### src/rtl/pipeline_pkg.sv
// Shared pipeline definitions: ALU op encodings and the control bundle
// carried from ID through EX and MEM.
package pipeline_pkg;

  localparam int unsigned ALU_OP_W = 4;

  typedef enum logic [ALU_OP_W-1:0] {
    ALU_ADD = 4'd0,
    ALU_SUB = 4'd1,
    ALU_AND = 4'd2,
    ALU_OR  = 4'd3,
    ALU_XOR = 4'd4,
    ALU_NOR = 4'd5,
    ALU_SLT = 4'd6,
    ALU_SLL = 4'd7,
    ALU_SRL = 4'd8,
    ALU_SRA = 4'd9,
    ALU_LUI = 4'd10
  } alu_op_e;

  typedef struct packed {
    logic                reg_write;
    logic                mem_read;
    logic                mem_write;
    logic                mem_to_reg;
    logic                alu_src;
    logic                reg_dst;
    logic                branch;
    logic [ALU_OP_W-1:0] alu_op;
  } ctrl_t;

  localparam int unsigned CTRL_W = $bits(ctrl_t);

  // Control bits of a non-instruction must never have side effects.
  function automatic ctrl_t ctrl_gate(input ctrl_t c, input logic keep);
    return keep ? c : '0;
  endfunction

endpackage

### src/rtl/load_use_detect.sv
// Combinational load-use hazard detector: a load in EX whose destination
// is read by the instruction in ID. Register 0 never hazards.
module load_use_detect #(
  parameter int unsigned REG_AW = 5
) (
  input  logic [REG_AW-1:0] ex_rt_i,
  input  logic              ex_mem_read_i,
  input  logic              ex_valid_i,
  input  logic [REG_AW-1:0] id_rs_i,
  input  logic [REG_AW-1:0] id_rt_i,
  input  logic              id_uses_rt_i,
  input  logic              id_valid_i,
  output logic              lu_o
);

  // Hazard when the loaded register matches any source the ID op reads.
  always_comb begin
    lu_o = ex_valid_i && ex_mem_read_i && (ex_rt_i != '0) && id_valid_i &&
           ((ex_rt_i == id_rs_i) || (id_uses_rt_i && (ex_rt_i == id_rt_i)));
  end

endmodule

### src/rtl/id_ex_stage.sv
// ID/EX pipeline register with load-use stall, bubble insertion, branch
// flush and downstream hold. Optional macro ID_EX_STALL_CNT_EN adds a
// saturating count of load-use bubbles on stall_cnt_o.
module id_ex_stage
  import pipeline_pkg::*;
#(
  parameter int unsigned DATA_W = 32,
  parameter int unsigned REG_AW = 5
) (
  input  logic              clk_i,
  input  logic              rst_i,
  input  logic              id_valid_i,
  input  logic [REG_AW-1:0] id_rs_i,
  input  logic [REG_AW-1:0] id_rt_i,
  input  logic [REG_AW-1:0] id_rd_i,
  input  logic              id_uses_rt_i,
  input  logic [DATA_W-1:0] id_rs_data_i,
  input  logic [DATA_W-1:0] id_rt_data_i,
  input  logic [DATA_W-1:0] id_imm_i,
  input  logic              id_reg_write_i,
  input  logic              id_mem_read_i,
  input  logic              id_mem_write_i,
  input  logic              id_mem_to_reg_i,
  input  logic              id_alu_src_i,
  input  logic              id_reg_dst_i,
  input  logic              id_branch_i,
  input  logic [3:0]        id_alu_op_i,
  input  logic              flush_i,
  input  logic              hold_i,
  output logic              ex_valid_o,
  output logic [REG_AW-1:0] ex_rs_o,
  output logic [REG_AW-1:0] ex_rt_o,
  output logic [REG_AW-1:0] ex_rd_o,
  output logic              ex_uses_rt_o,
  output logic [DATA_W-1:0] ex_rs_data_o,
  output logic [DATA_W-1:0] ex_rt_data_o,
  output logic [DATA_W-1:0] ex_imm_o,
  output logic              ex_reg_write_o,
  output logic              ex_mem_read_o,
  output logic              ex_mem_write_o,
  output logic              ex_mem_to_reg_o,
  output logic              ex_alu_src_o,
  output logic              ex_reg_dst_o,
  output logic              ex_branch_o,
  output logic [3:0]        ex_alu_op_o,
  output logic              stall_o
`ifdef ID_EX_STALL_CNT_EN
  ,
  output logic [31:0]       stall_cnt_o
`endif
);

  logic              valid_d, valid_q;
  logic [REG_AW-1:0] rs_d, rs_q, rt_d, rt_q, rd_d, rd_q;
  logic              uses_rt_d, uses_rt_q;
  logic [DATA_W-1:0] rs_data_d, rs_data_q, rt_data_d, rt_data_q, imm_d, imm_q;
  ctrl_t             ctrl_d, ctrl_q, id_ctrl;
  logic              lu;

  load_use_detect #(.REG_AW(REG_AW)) u_lu (
    .ex_rt_i       (rt_q),
    .ex_mem_read_i (ctrl_q.mem_read),
    .ex_valid_i    (valid_q),
    .id_rs_i       (id_rs_i),
    .id_rt_i       (id_rt_i),
    .id_uses_rt_i  (id_uses_rt_i),
    .id_valid_i    (id_valid_i),
    .lu_o          (lu)
  );

  // Bundle the incoming control bits.
  always_comb begin
    id_ctrl            = '0;
    id_ctrl.reg_write  = id_reg_write_i;
    id_ctrl.mem_read   = id_mem_read_i;
    id_ctrl.mem_write  = id_mem_write_i;
    id_ctrl.mem_to_reg = id_mem_to_reg_i;
    id_ctrl.alu_src    = id_alu_src_i;
    id_ctrl.reg_dst    = id_reg_dst_i;
    id_ctrl.branch     = id_branch_i;
    id_ctrl.alu_op     = id_alu_op_i;
  end

  // Stall only when the pipe will actually advance into a bubble.
  always_comb begin
    stall_o = lu && !flush_i && !hold_i;
  end

  // Next-state select: flush bubble > hold > load-use bubble > capture.
  always_comb begin
    valid_d   = valid_q;
    rs_d      = rs_q;
    rt_d      = rt_q;
    rd_d      = rd_q;
    uses_rt_d = uses_rt_q;
    rs_data_d = rs_data_q;
    rt_data_d = rt_data_q;
    imm_d     = imm_q;
    ctrl_d    = ctrl_q;
    if (flush_i || (!hold_i && lu)) begin
      valid_d   = 1'b0;
      rs_d      = '0;
      rt_d      = '0;
      rd_d      = '0;
      uses_rt_d = 1'b0;
      rs_data_d = '0;
      rt_data_d = '0;
      imm_d     = '0;
      ctrl_d    = '0;
    end else if (!hold_i) begin
      valid_d   = id_valid_i;
      rs_d      = id_rs_i;
      rt_d      = id_rt_i;
      rd_d      = id_rd_i;
      uses_rt_d = id_uses_rt_i;
      rs_data_d = id_rs_data_i;
      rt_data_d = id_rt_data_i;
      imm_d     = id_imm_i;
      ctrl_d    = ctrl_gate(id_ctrl, id_valid_i);
    end
  end

  // Stage registers with synchronous reset.
  always_ff @(posedge clk_i) begin
    if (rst_i) begin
      valid_q   <= 1'b0;
      rs_q      <= '0;
      rt_q      <= '0;
      rd_q      <= '0;
      uses_rt_q <= 1'b0;
      rs_data_q <= '0;
      rt_data_q <= '0;
      imm_q     <= '0;
      ctrl_q    <= '0;
    end else begin
      valid_q   <= valid_d;
      rs_q      <= rs_d;
      rt_q      <= rt_d;
      rd_q      <= rd_d;
      uses_rt_q <= uses_rt_d;
      rs_data_q <= rs_data_d;
      rt_data_q <= rt_data_d;
      imm_q     <= imm_d;
      ctrl_q    <= ctrl_d;
    end
  end

  // Drive the EX-side outputs from the registered stage.
  always_comb begin
    ex_valid_o      = valid_q;
    ex_rs_o         = rs_q;
    ex_rt_o         = rt_q;
    ex_rd_o         = rd_q;
    ex_uses_rt_o    = uses_rt_q;
    ex_rs_data_o    = rs_data_q;
    ex_rt_data_o    = rt_data_q;
    ex_imm_o        = imm_q;
    ex_reg_write_o  = ctrl_q.reg_write;
    ex_mem_read_o   = ctrl_q.mem_read;
    ex_mem_write_o  = ctrl_q.mem_write;
    ex_mem_to_reg_o = ctrl_q.mem_to_reg;
    ex_alu_src_o    = ctrl_q.alu_src;
    ex_reg_dst_o    = ctrl_q.reg_dst;
    ex_branch_o     = ctrl_q.branch;
    ex_alu_op_o     = ctrl_q.alu_op;
  end

`ifdef ID_EX_STALL_CNT_EN
  logic [31:0] stall_cnt_d, stall_cnt_q;

  // stall_o high means this edge loads a load-use bubble; saturate at max.
  always_comb begin
    stall_cnt_d = stall_cnt_q;
    if (stall_o && (stall_cnt_q != '1)) begin
      stall_cnt_d = stall_cnt_q + 32'd1;
    end
  end

  // Bubble counter register.
  always_ff @(posedge clk_i) begin
    if (rst_i) begin
      stall_cnt_q <= '0;
    end else begin
      stall_cnt_q <= stall_cnt_d;
    end
  end

  // Expose the count.
  always_comb begin
    stall_cnt_o = stall_cnt_q;
  end
`endif

endmodule

### config.mk
export PLATFORM = asap7
export DESIGN_NAME = id_ex_stage
export DESIGN_NICKNAME = d
export VERILOG_FILES = /design/src/rtl/pipeline_pkg.sv /design/src/rtl/load_use_detect.sv /design/src/rtl/id_ex_stage.sv
export SDC_FILE = /design/constraint.sdc
export NUM_CORES = 1
export LEC_CHECK = 0
export BUFFER_PORTS_ARGS = -buffer_cell BUFx2_ASAP7_75t_R
export CORE_UTILIZATION = 49
export CORNER = BC
export DETAILED_ROUTE_END_ITERATION = 6
export PLACE_DENSITY = 0.82
export SYNTH_ARGS = -nofsm -noshare
export SYNTH_HDL_FRONTEND = slang
export SYNTH_HIERARCHICAL = 1
export SYNTH_MINIMUM_KEEP_SIZE = 0
export SYNTH_SLANG_ARGS = --single-unit
### constraint.sdc
# times in ps, capacitances in fF
create_clock -name clk_i -period 260 [get_ports clk_i]
set_input_delay 52 -clock clk_i [delete_from_list [all_inputs] [get_ports clk_i]]
set_output_delay 52 -clock clk_i [all_outputs]
set_load 1 [all_outputs]
==> results.sh <==
export IMPL_status="finished with violations"
export IMPL_failed_checks="max-slew violations, negative setup slack"
export IMPL_synthCells=569
export IMPL_io_pin_count=253
export IMPL_r2r_slack_ps=6
export IMPL_root_buffer="BUFx4"
export IMPL_slowest_delay_ps=38
export IMPL_first_global_vias=5768
export IMPL_finClkSkew_ps=4.291
export IMPL_cts_buffer_depth=2
export IMPL_synth_cell_area_um2=73.96
export IMPL_synth_most_common_cell="INVx1"
export IMPL_crit_fanout=5
export IMPL_wirelength_mm=1.728
export IMPL_fin_total_pwr_mw=1.907
export IMPL_cp_top_family="simple AND/OR/NAND/NOR gates"
export IMPL_synth_seq_cells=124
export IMPL_routabilityCongestion=0.5736
export IMPL_place_hpwl_mm=1.277
export IMPL_synth_area_leaders="DFFHQNx1, OA211x2, OR2x2"
export IMPL_ant_nets=0
export IMPL_postPlaceCellArea_um2=92.15
export IMPL_crit_chain="INVx2 -> XNOR2x1 -> AND4x1 -> AND3x1 -> OA21x2 -> AND3x1 -> BUFx3"
export IMPL_required_ps=208
export IMPL_reg2reg_depth=9
export IMPL_worstPathArrival_ps=220
export IMPL_final_nets=937
export IMPL_synth_cell_type_count=17
export IMPL_critPathSlowestCell="DFFHQNx1"
export IMPL_synth_seq_area_share=0.4889
export IMPL_hold_end="ex_mem_write_o"
export IMPL_holdPathStages=3
export IMPL_fp_dieH_um=14.29
export IMPL_grtUsageTotal=0.1042
export IMPL_yosys_area_top_type_share=0.4889
export IMPL_final_setup_worst_slack_ps=-12.17
export IMPL_synthToLayoutAreaGrowth_pct=33.20
export IMPL_nFillCells=708
export IMPL_htreeDepth=4
export IMPL_fmax_mhz=3674
export IMPL_core_um2=148.9
export IMPL_start_kind="flip-flop"
export IMPL_rows=45
export IMPL_crit_path_end_kind="output pin"
export IMPL_hold_start="id_mem_write_i"
export IMPL_dp_slack_ps=12.31
export IMPL_fin_setup_tns_ps=-12.17
export IMPL_drt_initial_drc_count=198
export IMPL_cts_buffers=17
export IMPL_r2r_end="ex_imm_o[30]"
export IMPL_synth_flop_cell="DFFHQNx1"
export IMPL_drcViolationCount=0
export IMPL_maxCapViolCount=0
export IMPL_worst_slew_pin_slew_ps=376.0
export IMPL_overflow=0
export IMPL_portBuffers=252
export IMPL_path_class="reg -> out"
export IMPL_seqCellArea_um2=36.16
export IMPL_layout_drive_gt1_share=0.6752
export IMPL_finalHoldViolations=0
export IMPL_hold_path_class="in -> reg"
export IMPL_die_w_um=14.29
export IMPL_whs_ps=17.19
export IMPL_setup_viol=1
export IMPL_num_vias=5886
export IMPL_leakage_nw=69.20
export IMPL_die_area_um2=204.1
export IMPL_period_needed_ps=272.2
export IMPL_synth_avg_cell_area_um2=0.1300
export IMPL_multiInputGateArea_um2=28.74
export IMPL_clk_pin_slew_ps=12
export IMPL_r2r_start="ex_rt_o[0]"
export IMPL_clock_latency_ps=62
export IMPL_wl_per_cell_um=1.895
export IMPL_syn_nets=697
export IMPL_final_cells=912
export IMPL_drv_slew=63
export IMPL_grt_setup_unrepaired="true"
export IMPL_crit_top_cell="AND3x1"
export IMPL_ir_worst_vdd_uv=7434
export IMPL_clock_sinks=124
export IMPL_drtPass1Iterations=4
export IMPL_slew_headroom=-0.1751
export IMPL_synth_top_area_cell="DFFHQNx1"
export IMPL_antenna_cells_inserted=0
export IMPL_grt_pass1_wl_mm=2.762
export IMPL_crit_buf_inv=2
export IMPL_grt_max_degree=125
export IMPL_postSynth_asyncResetShare=0
export IMPL_floorplan_initialDensity=0.4966
export IMPL_powerDensity_nw_per_um2=19350
export IMPL_yosys_warnings=33
export IMPL_hold_buffers=0
export IMPL_finalCritPeriodShare=1.047
export IMPL_vias_per_cell=6.454
export IMPL_synth_cells_most_frequent="INVx1, DFFHQNx1, OA211x2, OR2x2, BUFx2"
export IMPL_placed_cells=876
export IMPL_utilization=0.6615
export IMPL_fin_area_um2=98.52
export IMPL_cts_tree="built"
## power breakdown
part	switching (mW)	total [mW]	leakage [nW]	internal, mW
Clock	0.285	0.910	5.57	0.624
Sequential	0.00876	0.764	20.2	0.755
Combinational	0.0934	0.233	43.4	0.139
## cells by family (layout without fill, tap and decap cells)
| family | count (synthesis) | after routing | synth area share |
|---|---|---|---|
| AO/OA/AOI/OAI | 126 | 126 | 0.1969 |
| XOR/XNOR | 10 | 10 | 0.02247 |
| buffers and inverters | 167 | 420 | 0.1226 |
| flip-flops | 124 | 124 | 0.4889 |
| AND/OR/NAND/NOR | 142 | 142 | 0.1691 |
## placed cells by master (no fill, tap or decap), types with 8 or more instances in the layout
cell and count:
BUFx2 257, OA21x2 13, AND3x1 13, OA211x2 112
DFFHQNx1 124, BUFx3 8, INVx1 121, AND2x2 13
BUFx10 16, OR2x2 112
## tightest hold or removal path: cells and delay by family
| kind | cells | cell delay [ps] |
|---|---|---|
| and+or+nand+nor | 1 | 11 |
| buffers and inverters | 1 | 11 |
| AOI/OAI and AO/OA | 1 | 15 |
## per-layer routing
layer,wire length [um],global-route usage,part of all wire,vias to the layer above
M7,0,0,0,-
M6,0,0,0,0
M3,714,0.1761,0.41,504
M4,257,0.06539,0.15,123
M1,-,-,-,2287
M5,110,0.04743,0.064,2
M2,644,0.2284,0.37,2970
## state kept, by name (all words and copies together) (netlist names)
signal and cells:
ex_rs_data_o 32, ex_alu_src_o 1, ex_reg_write_o 1, ex_uses_rt_o 1, ex_rt_data_o 32, ex_mem_to_reg_o 1
ex_mem_read_o 1, ex_reg_dst_o 1, ex_imm_o 32, ex_rt_o 5, ex_mem_write_o 1, ex_rs_o 5
ex_rd_o 5, ex_branch_o 1, ex_alu_op_o 4, ex_valid_o 1
## area by class of cell
class	count	share of cell area
clock buffers	31	0.05964
clock inverters	1	0.0007400
flip-flops and latches	124	0.3670
multi-input cells	278	0.2917
well taps	90	0.02664
inverters	126	0.05698
repair buffers	262	0.1973
## worst max path at each step
stage | endpoint | slack (ps) | from | depth (start not counted)
3_5_place_dp | ex_rt_data_o[18] | 12 | id_rt_i[4] | 8
5_1_grt | stall_o | -19 | ex_rt_o[0] | 7
4_1_cts | stall_o | -13 | ex_rt_o[1] | 7
3_3_place_gp | ex_rt_data_o[23] | 15 | id_rt_i[4] | 8
6_report | stall_o | -12 | ex_rt_o[0] | 7
2_1_floorplan | ex_rs_data_o[0] | 29 | ex_rt_o[4] | 9
## repair_timing
item | in CTS | in global routing
pin swaps | 5 | 1
setup buffers | 2 | 2
resized for setup | 5 | 0
gates cloned | 0 | 0
endpoints found under the setup margin | 1 | 1
No activity file was read; power rests on OpenSTA's default activity.
